**src/rtl/uart_tx_port_if.sv**
```systemverilog
// CPU bus bundle for the UART transmitter port.
// The CPU side drives the strobes; the UART answers with ready/data_out.
interface uart_tx_port_if #(
   parameter int size_addr = 2
);
   logic                 select;
   logic                 read;
   logic                 write;
   logic [size_addr-1:0] address;
   logic [7:0]           data_in;
   logic [7:0]           data_out;
   logic                 ready;

   modport master (
      output select, read, write, address, data_in,
      input  data_out, ready
   );

   modport slave (
      input  select, read, write, address, data_in,
      output data_out, ready
   );
endinterface

```
**src/rtl/uart_tx_port.sv**
```systemverilog
// Memory-mapped 8N1 UART transmitter with a small byte FIFO.
// Registers: 0 TXDATA, 1 STATUS, 2 DIVISOR, 3 reserved.
module uart_tx_port #(
   parameter int         size_addr = 2,
   parameter int         depth_log = 2,
   parameter logic [7:0] div_init  = 8'd15
) (
   input  logic          clk,
   input  logic          reset,
   uart_tx_port_if.slave bus,
   output logic          tx
);
   localparam int depth = 1 << depth_log;

   typedef enum logic [1:0] {IDLE, START, DATA, STOP} state_t;

   logic                 req, wr_en, rd_en;
   logic [7:0]           rdata;
   logic [7:0]           divisor;
   logic                 overflow;
   logic [7:0]           mem [depth];
   logic [depth_log-1:0] wptr, rptr;
   logic [depth_log:0]   count;
   logic                 empty, full, busy;
   logic                 push, drop, pop;
   logic                 tick;
   state_t               state, state_n;
   logic [7:0]           shift, shift_n;
   logic [7:0]           timer, timer_n;
   logic [7:0]           reload, reload_n;
   logic [2:0]           idx, idx_n;
   logic                 tx_n;

   // The ready cycle masks the request so a held strobe is served once.
   assign req   = bus.select && (bus.read || bus.write) && !bus.ready;
   assign wr_en = req && bus.write;
   assign rd_en = req && !bus.write;

   assign empty = (count == '0);
   assign full  = (count == (depth_log+1)'(depth));
   assign busy  = (state != IDLE) || !empty;
   assign push  = wr_en && (bus.address == '0) && !full;
   assign drop  = wr_en && (bus.address == '0) && full;
   assign tick  = (timer == '0);

   // Read mux; unmapped and write-only locations read as zero.
   always_comb begin
      rdata = '0;
      case (bus.address)
         size_addr'(1): rdata = {4'b0, overflow, empty, full, busy};
         size_addr'(2): rdata = divisor;
         default:       rdata = '0;
      endcase
   end

   // Bus response: one-cycle ready, data_out zero outside ready.
   always_ff @(posedge clk or posedge reset) begin
      if (reset) begin
         bus.ready    <= 1'b0;
         bus.data_out <= '0;
      end else begin
         bus.ready    <= req;
         bus.data_out <= rd_en ? rdata : '0;
      end
   end

   // Divisor register and sticky overflow flag.
   always_ff @(posedge clk or posedge reset) begin
      if (reset) begin
         divisor  <= div_init;
         overflow <= 1'b0;
      end else begin
         if (wr_en && bus.address == size_addr'(2))
            divisor <= bus.data_in;
         if (drop)
            overflow <= 1'b1;
         else if (rd_en && bus.address == size_addr'(1))
            overflow <= 1'b0;
      end
   end

   // FIFO pointers and occupancy.
   always_ff @(posedge clk or posedge reset) begin
      if (reset) begin
         wptr  <= '0;
         rptr  <= '0;
         count <= '0;
      end else begin
         if (push)
            wptr <= wptr + 1'b1;
         if (pop)
            rptr <= rptr + 1'b1;
         case ({push, pop})
            2'b10:   count <= count + 1'b1;
            2'b01:   count <= count - 1'b1;
            default: count <= count;
         endcase
      end
   end

   // FIFO storage; contents are meaningless once the pointers reset.
   always_ff @(posedge clk) begin
      if (push)
         mem[wptr] <= bus.data_in;
   end

   // Transmitter state, bit timer and registered line output.
   always_ff @(posedge clk or posedge reset) begin
      if (reset) begin
         state  <= IDLE;
         shift  <= '0;
         timer  <= '0;
         reload <= '0;
         idx    <= '0;
         tx     <= 1'b1;
      end else begin
         state  <= state_n;
         shift  <= shift_n;
         timer  <= timer_n;
         reload <= reload_n;
         idx    <= idx_n;
         tx     <= tx_n;
      end
   end

   // Frame sequencing; STOP reloads directly so queued bytes run back to back.
   always_comb begin
      state_n  = state;
      shift_n  = shift;
      timer_n  = timer;
      reload_n = reload;
      idx_n    = idx;
      pop      = 1'b0;
      case (state)
         IDLE: begin
            if (!empty) begin
               pop      = 1'b1;
               shift_n  = mem[rptr];
               reload_n = divisor;
               timer_n  = divisor;
               state_n  = START;
            end
         end
         START: begin
            if (tick) begin
               timer_n = reload;
               idx_n   = '0;
               state_n = DATA;
            end else begin
               timer_n = timer - 8'd1;
            end
         end
         DATA: begin
            if (tick) begin
               timer_n = reload;
               shift_n = {1'b0, shift[7:1]};
               if (idx == 3'd7)
                  state_n = STOP;
               else
                  idx_n = idx + 3'd1;
            end else begin
               timer_n = timer - 8'd1;
            end
         end
         STOP: begin
            if (tick) begin
               if (!empty) begin
                  pop      = 1'b1;
                  shift_n  = mem[rptr];
                  reload_n = divisor;
                  timer_n  = divisor;
                  state_n  = START;
               end else begin
                  state_n = IDLE;
               end
            end else begin
               timer_n = timer - 8'd1;
            end
         end
         default: state_n = IDLE;
      endcase
   end

   // Line level follows the state being entered.
   always_comb begin
      tx_n = 1'b1;
      case (state_n)
         START:   tx_n = 1'b0;
         DATA:    tx_n = shift_n[0];
         default: tx_n = 1'b1;
      endcase
   end
endmodule

```
**src/flat_wrapper.sv**
```systemverilog
// flat-port wrapper written by rule: the top's interface ports become plain ports
module uart_tx_port_flat 
#(
   parameter int         size_addr = 2,
   parameter int         depth_log = 2,
   parameter logic [7:0] div_init  = 8'd15
)
  (clk, reset, tx, bus_select, bus_read, bus_write, bus_address, bus_data_in, bus_data_out, bus_ready);
  uart_tx_port_if #(.size_addr(size_addr)) bus_i ();
  input  logic clk;
  input  logic reset;
  output logic tx;
  input wire logic [$bits(bus_i.select)-1:0] bus_select;
  input wire logic [$bits(bus_i.read)-1:0] bus_read;
  input wire logic [$bits(bus_i.write)-1:0] bus_write;
  input wire logic [$bits(bus_i.address)-1:0] bus_address;
  input wire logic [$bits(bus_i.data_in)-1:0] bus_data_in;
  output wire logic [$bits(bus_i.data_out)-1:0] bus_data_out;
  output wire logic [$bits(bus_i.ready)-1:0] bus_ready;
  assign bus_i.select = bus_select;
  assign bus_i.read = bus_read;
  assign bus_i.write = bus_write;
  assign bus_i.address = bus_address;
  assign bus_i.data_in = bus_data_in;
  assign bus_data_out = bus_i.data_out;
  assign bus_ready = bus_i.ready;
  uart_tx_port #(.size_addr(size_addr), .depth_log(depth_log), .div_init(div_init)) u_core (.clk(clk), .reset(reset), .bus(bus_i), .tx(tx));
endmodule
```
**config.mk**
```make
export PLATFORM = ihp-sg13g2
export DESIGN_NAME = uart_tx_port_flat
export DESIGN_NICKNAME = d
export VERILOG_FILES = /design/src/rtl/uart_tx_port_if.sv /design/src/rtl/uart_tx_port.sv /design/src/flat_wrapper.sv
export SDC_FILE = /design/constraint.sdc
export NUM_CORES = 1
export LEC_CHECK = 0
export ABC_CLOCK_PERIOD_IN_PS = 1350
export BUFFER_PORTS_ARGS = -buffer_cell sg13g2_buf_2
export CAP_MARGIN = 20
export CORE_MARGIN = 30
export CORE_UTILIZATION = 45
export CTS_BUF_LIST = sg13g2_buf_4
export DETAILED_ROUTE_END_ITERATION = 8
export MAX_ROUTING_LAYER = Metal4
export PLACE_DENSITY = 0.72
export SLEW_MARGIN = 20
export SYNTH_ARGS = -nofsm -noshare
export SYNTH_HDL_FRONTEND = slang
export SYNTH_SLANG_ARGS = --single-unit
```
**constraint.sdc**
```tcl
create_clock -name clk -period 1.35 [get_ports clk]
set_clock_uncertainty 0.1 [all_clocks]
set_input_delay 0.0675 -clock clk [delete_from_list [all_inputs] [get_ports clk]]
set_output_delay 0.0675 -clock clk [all_outputs]
set_load 0.01 [all_outputs]
```
==> summary.md, run 1 <==
| Metric | Value |
|---|---|
| Status | `finished, violations left` |
| Failing checks | `max-fanout violations` |
| Height of the die | `188 um` |
| Yosys reg bits | `87` |
| Seq/Total Area, Yosys | `57.6%` |
| Critical Path End Type | `flop` |
| Non-Filler Instances | `490` |
| Max-fanout violation count | `1` |
| DR WL Metal3 | `5530 um` |
| Most common cell after layout, fill and taps aside | `dfrbpq_1` |
| Wire length of the first global-routing pass | `20,200 um` |
| Main flop type after synthesis | `dfrbpq_1` |
| Wire length on Metal2 | `6720 um` |
| DR vias | `3,030` |
| CTS Buf Count | `17` |
| Synth unique cells | `34` |
| Mapped Area | `7400 um2` |
| Syn avg cell area | `21.3 um2` |
| Slew Viols, Final | `0` |
| Max-Cap Viols | `0` |
| Largest net degree at the start of global routing | `17` |
| Worst path cell trace | `nor4_2 -> buf_2 -> and4_1 -> a221oi_1 -> a221oi_1 -> a21o_1` |
| RD Place Congestion | `0.583` |
| Hold Path Class | `in2async` |
| Fraction of layout cells with a size suffix above 1 | `16.7%` |
| CTS root buf | `buf_4` |
| Area of the multi-input gates | `2910 um2` |
| DP HPWL | `9400 um` |
| RSZ-0062 raised after global routing | `true` |
| Crit path largest cell delay | `0.21 ns` |
| Overall routed net length | `12,600 um` |
| DR top layer | `Metal4` |
| WHS | `0.0636 ns` |
| Critical path arrival | `1.40 ns` |
| Top Family by Delay on Critical Path | `compound AO/OA/AOI/OAI gates` |
| Nets | `498` |
| Metal4 WL | `391 um` |
| DRT antenna net count | `0` |
| Cell with the largest stage delay on the worst path | `a221oi_1` |
| Placed insts | `440` |
| LEAKAGE | `0.499 uW` |
| Port Buffer Count | `24` |
| Critical Path RT | `1.41 ns` |
| Tapcells | `0` |
| Cell count after synthesis | `348` |
| Clk Latency, worst-skew pair | `0.28 ns` |
| Clock transition at path regs | `0.05 ns` |
| VDD IR max | `6.10 mV` |
| Fin crit share | `99.0%` |
| Filler cells | `827` |
| Initial antenna violation count | `0` |
| Worst Path Buf+Inv | `1` |
| Gr usage total | `6.75%` |
| Most frequent CP cell | `a221oi_1` |
| Reg area | `4270 um2` |
| Syn. warnings | `1` |
| Tmin final | `1.34 ns` |
| Slew @ Worst Pin | `0.265 ns` |
| Setup violations, final | `0` |
| Total power | `8250 uW` |
| Die width | `188 um` |
| Die Area | `35,400 um2` |
| Layout area overhead | `20.1%` |
| Startpoint type of the worst setup path | `flop` |
| Clock Sink Count | `87` |
| DRT Pass-1 Iters | `4` |
| Avg WL per Cell | `25.8 um` |
| Antenna fix cells | `0` |
| Slew HR | `89.4%` |
| H-Tree Depth | `4` |
| CTS max path bufs | `2` |
| Pwr/cell area | `929 nW/um2` |
| Boundary pin count | `25` |
| Drt via density | `6.18` |
| Most frequent cells in the layout | `83 x dfrbpq_1, 44 x mux2_1, 39 x buf_1` |
| Stages on worst setup path | `6` |
| R2R cell count | `6` |
| Hold Fails Final Rpt | `0` |
| Starting Density | `46.4%` |
| Crit Path Max Fanout | `4` |
| DRT iter0 DRCs | `83` |
| Gr ovfl total | `0` |
| Final core utilization | `55.8%` |
| Cell row count | `33` |
| Vias in the first global route | `3,220` |
| Core Box Area | `15,900 um2` |
| Fmax | `0.748 GHz` |
| Setup CP Type | `reg2reg` |
| DRC Markers | `0` |
| CTS tree | `done` |
[metrics by stage]
stage	worst slack, ns	TNS, ns	instance area (um2)
3_5_place_dp	-0.0158	-0.0517	8210
6_report	0.0137	0	8880
3_3_place_gp	0.0277	0	8210
4_1_cts	0.000947	0	8750
5_1_grt	-0.0395	-0.255	8880
2_1_floorplan	-0.0206	-0.0247	7620
[kinds of logic after synthesis]
family                    synth area share [%]
AOI/OAI and AO/OA                         9.24
xor gates and xnor gates                  1.77
buffers and inverters                     3.14
DFF                                       57.6
muxes                                     15.5
other                                   0.0981
and+or+nand+nor                           12.7
[state kept, by name, indices dropped and copies added, names as in the netlist]
| signal | count |
|---|---|
| u_core.timer | 8 |
| u_core.divisor | 8 |
| u_core.bus.ready | 1 |
| u_core.mem | 32 |
| u_core.count | 3 |
| u_core.idx | 3 |
| u_core.reload | 8 |
| u_core.bus.data_out | 8 |
| u_core.state | 2 |
| u_core.rptr | 2 |
| u_core.shift | 8 |
| u_core.overflow | 1 |
| u_core.tx | 1 |
| u_core.wptr | 2 |
[power by group]
part / switching, uW / total, uW / internal (uW)
logic: 910 / 2110 / 1200
clock network: 569 / 1050 / 479
registers: 367 / 5100 / 4730
total: 1850 / 8250 / 6410
[metal layers]
layer	vias to the layer above	track usage, %
Metal1	1576	-
Metal2	1387	12.0
Metal3	67	7.93
Metal4	0	0
Metal5	-	-
[cells in the mapped netlist (4+ instances only)]
library cell / instances / area share, %
and2_1: 10 / 1.2
mux4_1: 8 / 4.1
nand3b_1: 4 / 0.69
or2_1: 6 / 0.74
a22oi_1: 8 / 1.2
a221oi_1: 7 / 1.4
dfrbpq_1: 87 / 58
nor2_1: 20 / 2.0
a21o_1: 5 / 0.86
nor2b_1: 4 / 0.49
xnor2_1: 7 / 1.4
inv_1: 11 / 0.81
o21ai_1: 25 / 3.1
nand2_1: 29 / 2.8
a21oi_1: 21 / 2.6
buf_1: 9 / 0.88
nor3_1: 8 / 0.98
mux2_1: 44 / 11
buf_2: 5 / 0.61
[worst paths after layout]
kind / startpoint / endpoint / slack (ns)
min in group clk: bus_write / u_core.bus.data_out[6] / 0.07
worst min register to register: u_core.shift[2] / u_core.shift[1] / 0.20
worst max register to register: u_core.timer[1] / u_core.tx / 0.01
max in group asynchronous: reset / u_core.tx / 0.78
worst min-delay path: reset / u_core.bus.ready / 0.06
worst max-delay path: u_core.timer[1] / u_core.tx / 0.01
[cell type report]
class | instances | area share, %
clock inverters | 9 | 0.552
clock buffers | 17 | 2.78
flip-flops and latches | 87 | 48.1
repair buffers | 102 | 12.5
multi-input cells | 232 | 32.8
tie cells | 32 | 2.61
inverters | 11 | 0.695
[repair_timing]
action | 4_1_cts | 5_1_grt
endpoints found under the hold margin | 48 | 0
resized for setup | 5 | 15
pin swaps | 0 | 19
setup buffers | 0 | 10
hold buffers | 14 | 0
setup endpoints to repair | 11 | 30
Note: power is estimated with default switching activity, not from simulation.
==> run 2: changes to the inputs <==
--- a/config.mk
+++ b/config.mk
@@ -8,6 +8,7 @@
 export ABC_CLOCK_PERIOD_IN_PS = 1350
 export BUFFER_PORTS_ARGS = -buffer_cell sg13g2_buf_2
 export CAP_MARGIN = 20
+export CORE_ASPECT_RATIO = 0.5
 export CORE_MARGIN = 30
 export CORE_UTILIZATION = 45
 export CTS_BUF_LIST = sg13g2_buf_4
==> summary.md, run 2 (synthesis gave the netlist of run 1 again) <==
| Metric | Value |
|---|---|
| Status | `finished, violations left` |
| Failing checks | `max-fanout violations, negative setup slack` |
| Height of the die | `151 um (-20%)` |
| Design area | `8870 um2 (-0.12%)` |
| Largest net degree at the start of global routing | `17 (unchanged)` |
| Clock transition at path regs | `0.05 ns (about the same)` |
| Setup CP Type | `reg2reg` |
| CTS tree | `done` |
| Worst R2R Start | `u_core.timer[7]` |
| Max-fanout violation count | `1 (unchanged)` |
| Fin crit share | `102% (+3.0 points)` |
| Vias in the first global route | `3,067 (-4.8%)` |
| WHS | `0.0476 ns (-0.0160 ns)` |
| Total negative slack | `-0.0315 ns (-0.0315 ns)` |
| Clk pwr share | `12.8% (about the same)` |
| Clk Latency, worst-skew pair | `0.29 ns (about the same)` |
| Tmin final | `1.38 ns (+0.0402 ns)` |
| VDD IR max | `8.30 mV (+36%)` |
| LEAKAGE | `0.486 uW (-2.6%)` |
| Metal4 WL | `183 um (-53%)` |
| Cell row count | `23 (-30%)` |
| Worst reg2reg setup slack | `-0.03 ns (-0.04 ns)` |
| Max reg flops | `32 (unchanged)` |
| RSZ-0062 raised after global routing | `true` |
| Core Box Area | `15,700 um2 (-1.2%)` |
| Metal3 usage | `7.47% (-0.47 points)` |
| Pwr/cell area | `936 nW/um2 (+0.70%)` |
| Tapcells | `0 (unchanged)` |
| Gr ovfl total | `0 (unchanged)` |
| Int Power | `6440 uW (+0.53%)` |
| Port Buffer Count | `24 (unchanged)` |
| GRT Metal4 Usage | `0% (unchanged)` |
| Critical path arrival | `1.45 ns (+0.05 ns)` |
| Die width | `241 um (+28%)` |
| Crit path largest cell delay | `0.22 ns (about the same)` |
| Boundary pin count | `25 (unchanged)` |
| Switching power total | `1860 uW (+0.76%)` |
| Nets | `497 (-0.20%)` |
| Non-Filler Instances | `489 (-0.20%)` |
| Most frequent CP cell | `a221oi_1` |
| Initial antenna violation count | `0 (unchanged)` |
| Antenna fix cells | `0 (unchanged)` |
| Avg WL per Cell | `25.0 um (-3.2%)` |
| Grt peak-use layer | `Metal2` |
| Gr usage total | `6.33% (-0.42 points)` |
| Clock Sink Count | `87 (unchanged)` |
| Startpoint type of the worst setup path | `flop` |
| DRT iter0 DRCs | `176 (+110%)` |
| Max-Cap Viols | `0 (unchanged)` |
| CTS Buf Count | `17 (unchanged)` |
| Fraction of layout cells with a size suffix above 1 | `15.5% (-1.2 points)` |
| Crit Path Max Fanout | `4 (unchanged)` |
| Critical Path End Type | `flop` |
| Reg power frac | `61.3% (-0.5 points)` |
| Most common cell after layout, fill and taps aside | `dfrbpq_1` |
| DRT Pass-1 Iters | `4 (unchanged)` |
| Hold path start | `bus_select` |
| Wire length on Metal2 | `6620 um (-1.5%)` |
| Comb power frac | `25.9% (+0.4 points)` |
| Fmax | `0.726 GHz (-2.9%)` |
| DRC Markers | `0 (unchanged)` |
| Switch share | `22.4% (+0.041 points)` |
| Slew @ Worst Pin | `0.288 ns (+0.0229 ns)` |
| CTS max path bufs | `2 (unchanged)` |
| CP startpoint | `u_core.timer[7]` |
| Worst setup margin | `-0.0265 ns (-0.0402 ns)` |
| Critical Path RT | `1.43 ns (+0.02 ns)` |
| DP HPWL | `8820 um (-6.1%)` |
| Starting Density | `47.0% (+0.57 points)` |
| Worst path cell trace | `nor4_2 -> buf_2 -> and4_1 -> a221oi_1 -> a221oi_1 -> a21o_1` |
| Hold Fails Final Rpt | `0 (unchanged)` |
| Overall routed net length | `12,200 um (-3.4%)` |
| Cell with the largest stage delay on the worst path | `a221oi_1` |
| Hold Path Class | `in2reg` |
| Placed insts | `440 (unchanged)` |
| Top reg by flops | `u_core.mem` |
| DRT antenna net count | `0 (unchanged)` |
| Setup violations, final | `2 (+2)` |
| H-Tree Depth | `4 (unchanged)` |
| Place WS | `-0.0400 ns (-0.0243 ns)` |
| Drt via density | `6.03 (-2.4%)` |
| Filler cells | `809 (-2.2%)` |
| RD Place Congestion | `0.559 (-4.1%)` |
| Layout area overhead | `19.9%` |
| Wire length of the first global-routing pass | `19,000 um (-6.1%)` |
| CTS root buf | `buf_4` |
| Die Area | `36,400 um2 (+2.6%)` |
| Slew HR | `88.5% (-0.91 points)` |
| Routing usage on Metal2 | `11.1% (-0.82 points)` |
| Most frequent cells in the layout | `84 x dfrbpq_1, 44 x mux2_1, 43 x buf_1` |
| DR WL Metal3 | `5400 um (-2.3%)` |
| DR vias | `2,950 (-2.6%)` |
| Slew Viols, Final | `0 (unchanged)` |
| Dpl cell area | `8140 um2 (-0.88%)` |
run 2: changes by cell type in the layout (fill, tap and decap cells not counted), moves of 2 or more:
cell | previous run | this run
buf_8 | 9 | 5
buf_16 | 0 | 2
buf_4 | 22 | 20
buf_1 | 39 | 43
run 2: per-stage QoR:
step,utilization [%],power (uW)
floorplan,-,6560
global placement,51.7,7070
detailed placement,51.7,7120
CTS,55.4,8240
global route,56.4,8660
finish,56.4,8300
run 2: critical path: cells and delay by family (launching register included):
family                 cells  cell delay (ns)
AOI/OAI and AO/OA          3             0.45
and+or+nand+nor            2             0.37
buffers and inverters      1             0.14
DFF                        1             0.19
run 2: timing repair:
item / in CTS / in global routing
resized for setup: 4 / 18
hold buffers: 14 / 0
pin swaps: 5 / 21
setup buffers: 4 / 5
endpoints found under the hold margin: 47 / 0
gates cloned: 0 / 0
setup endpoints to repair: 13 / 47
run 2: cell type report:
type / instances / area [um2] / share of cell area, %
timing repair buffer: 101 / 1100 / 12.4
inverter: 11 / 59.9 / 0.675
clock buffer: 17 / 247 / 2.78
clock inverter: 9 / 49.0 / 0.552
tie: 32 / 232 / 2.62
multi-input combinational: 232 / 2910 / 32.8
sequential: 87 / 4270 / 48.1
run 2: metal layers:
| layer | up-vias | share of wire [%] |
|---|---|---|
| Metal5 | - | 0 |
| Metal4 | 0 | 1.5 |
| Metal3 | 39 | 44 |
| Metal2 | 1341 | 54 |
| Metal1 | 1570 | - |
run 2: worst paths after layout:
| path | endpoint | depth (start not counted) |
|---|---|---|
| min in group asynchronous | u_core.count[2] | 3 |
| setup / recovery | u_core.tx | 6 |
| hold / removal | u_core.overflow | 6 |
| setup reg to reg | u_core.tx | 6 |
| hold reg to reg | u_core.shift[6] | 2 |
| max in group asynchronous | u_core.divisor[6] | 4 |
run 2: power by group through the flow:
stage,combinational (uW),clock (uW),sequential [uW]
5_1_grt,2340,1170,5160
4_1_cts,2060,1090,5090
6_report,2150,1060,5090
3_5_place_dp,1980,0,5140
3_3_place_gp,1950,0,5120
2_1_floorplan,1520,0,5040
==> run 3: changes to the inputs <==
--- a/config.mk
+++ b/config.mk
@@ -5,7 +5,7 @@
 export SDC_FILE = /design/constraint.sdc
 export NUM_CORES = 1
 export LEC_CHECK = 0
-export ABC_CLOCK_PERIOD_IN_PS = 1350
+export ABC_CLOCK_PERIOD_IN_PS = 1600
 export BUFFER_PORTS_ARGS = -buffer_cell sg13g2_buf_2
 export CAP_MARGIN = 20
 export CORE_ASPECT_RATIO = 0.5
@@ -14,7 +14,7 @@
 export CTS_BUF_LIST = sg13g2_buf_4
 export DETAILED_ROUTE_END_ITERATION = 8
 export MAX_ROUTING_LAYER = Metal4
-export PLACE_DENSITY = 0.72
+export PLACE_DENSITY = 0.69
 export SLEW_MARGIN = 20
 export SYNTH_ARGS = -nofsm -noshare
 export SYNTH_HDL_FRONTEND = slang
==> constraint.sdc (replaced) <==
create_clock -name clk -period 1.6 [get_ports clk]
set_clock_uncertainty 0.1 [all_clocks]
set_input_delay 0.08 -clock clk [delete_from_list [all_inputs] [get_ports clk]]
set_output_delay 0.08 -clock clk [all_outputs]
set_load 0.01 [all_outputs]
==> summary.md, run 3 (synthesis gave the netlist of run 1 again) <==
| Metric | Value |
|---|---|
| Status | `finished, violations left` |
| Failing checks | `max-fanout violations` |
| Setup violations, final | `0 (-2)` |
| DRT iter0 DRCs | `165 (-6.3%)` |
| Filler cells | `820 (+1.4%)` |
| Top reg by flops | `u_core.mem` |
| RD Place Congestion | `0.571 (+2.1%)` |
| CTS Buf Count | `17 (unchanged)` |
| LEAKAGE | `0.502 uW (+3.3%)` |
| Critical path arrival | `1.58 ns (+0.13 ns)` |
| Core Box Area | `15,700 um2 (unchanged)` |
| VDD IR max | `7.03 mV (-15%)` |
| Total negative slack | `0 ns (+0.0315 ns)` |
| Fin crit share | `94.1% (-7.9 points)` |
| DRC Markers | `0 (unchanged)` |
| Max reg flops | `32 (unchanged)` |
| Clk Latency, worst-skew pair | `0.29 ns (about the same)` |
| CTS max path bufs | `2 (unchanged)` |
| Slew @ Worst Pin | `0.311 ns (+0.0231 ns)` |
| Fmax | `0.664 GHz (-8.6%)` |
| Gr usage total | `6.69% (+0.37 points)` |
| Boundary pin count | `25 (unchanged)` |
| Drt via density | `6.16 (+2.1%)` |
| Setup CP Type | `reg2reg` |
| Port Buffer Count | `24 (unchanged)` |
| Die Area | `36,400 um2 (unchanged)` |
| CTS tree | `done` |
| DRT antenna net count | `0 (unchanged)` |
| Gr ovfl total | `0 (unchanged)` |
| Most common cell after layout, fill and taps aside | `dfrbpq_1` |
| Starting Density | `47.0% (unchanged)` |
| DR vias | `2,876 (-2.5%)` |
| Hold Fails Final Rpt | `0 (unchanged)` |
| CTS root buf | `buf_4` |
| Max-fanout violation count | `1 (unchanged)` |
| Overall routed net length | `12,500 um (+2.8%)` |
| Largest net degree at the start of global routing | `17 (unchanged)` |
| RSZ-0062 raised after global routing | `false` |
| Pwr/cell area | `804 nW/um2 (-14%)` |
| Non-Filler Instances | `467 (-4.5%)` |
| Placed insts | `425 (-3.4%)` |
| Critical Path RT | `1.68 ns (+0.25 ns)` |
| Nets | `475 (-4.4%)` |
| Avg WL per Cell | `26.9 um (+7.6%)` |
| Fraction of layout cells with a size suffix above 1 | `12.2% (-3.3 points)` |
| Cell row count | `23 (unchanged)` |
| Initial antenna violation count | `0 (unchanged)` |
| Hold Path Class | `in2reg` |
| Reg area | `4260 um2 (-0.13%)` |
| Startpoint type of the worst setup path | `flop` |
| Critical Path End Type | `flop` |
| Vias in the first global route | `3,097 (+0.98%)` |
| Area of the multi-input gates | `2900 um2 (-0.56%)` |
| Most frequent cells in the layout | `87 x dfrbpq_1, 44 x mux2_1, 32 x buf_1, 32 x tiehi, 30 x buf_2` |
| Clock transition at path regs | `0.05 ns (about the same)` |
| Tapcells | `0 (unchanged)` |
| DP HPWL | `9750 um (+10%)` |
| Height of the die | `151 um (unchanged)` |
| Slew HR | `87.6% (-0.92 points)` |
| Slew Viols, Final | `0 (unchanged)` |
| Die width | `241 um (unchanged)` |
| WHS | `0.0432 ns (-0.00445 ns)` |
| Layout area overhead | `15.4%` |
| Antenna fix cells | `0 (unchanged)` |
| Max-Cap Viols | `0 (unchanged)` |
| Clock Sink Count | `87 (unchanged)` |
| H-Tree Depth | `4 (unchanged)` |
| Tmin final | `1.51 ns (+0.129 ns)` |
| Crit Path Max Fanout | `7 (+3)` |
| Wire length of the first global-routing pass | `20,100 um (+6.1%)` |
| DRT Pass-1 Iters | `4 (unchanged)` |
==> run 3: cell types whose count changed in the layout (fill, tap and decap cells not counted), moves of 3 or more <==
cell,change
buf_8,-4
buf_2,-4
dfrbpq_2,-3
buf_1,-11
dfrbpq_1,+3
==> run 3: power by group <==
group | switching [uW] | internal, uW
Sequential | 392 | 3980
Clock | 477 | 404
Combinational | 691 | 910
Total | 1560 | 5300
==> run 3: critical path, cell delays in order, from the launching register on <==
cell	delay [ns]
dfrbpq_1	0.24
nor4_2	0.19
buf_1	0.16
and2_2	0.18
a221oi_1	0.12
a221oi_1	0.24
a21o_1	0.16
==> run 3: routing by layer <==
metal	global-route usage, %	routed length, um
Metal4	0.111	282
Metal3	7.39	5080
Metal5	-	0
Metal2	12.4	7180
==> run 3: final cells by class <==
type / instances / area share (%)
clock buffer: 17 / 2.89
sequential: 87 / 49.9
multi-input combinational: 232 / 33.9
inverter: 11 / 0.702
timing repair buffer: 79 / 9.23
tie: 32 / 2.72
clock inverter: 9 / 0.574
==> run 3: stage by stage <==
step	power, uW	instance area (um2)	utilization (%)	worst slack (ns)
after floorplan	5540	7620	-	0.166
after global placement	5890	7980	50.7	0.170
after detailed placement	5970	7980	50.7	0.112
after CTS	6880	8520	54.2	0.0862
after global routing	7170	8530	54.2	0.0215
final	6860	8530	54.2	0.0943
==> run 3: final timing paths <==
kind,from,to,slack (ns),cells after the start
min,bus_read,u_core.bus.data_out[5],0.04,4
min reg2reg,u_core.shift[3],u_core.shift[2],0.19,2
min in group asynchronous,reset,u_core.bus.data_out[3],0.05,3
max,u_core.timer[1],u_core.tx,0.09,6
max reg2reg,u_core.timer[1],u_core.tx,0.09,6
max in group asynchronous,reset,u_core.shift[7],1.00,5
==> run 3: what timing repair did <==
item	CTS	global route
setup buffers	0	1
hold buffers	15	0
resized for setup	0	3
endpoints found under the setup margin	0	5
hold endpoints to repair	45	0
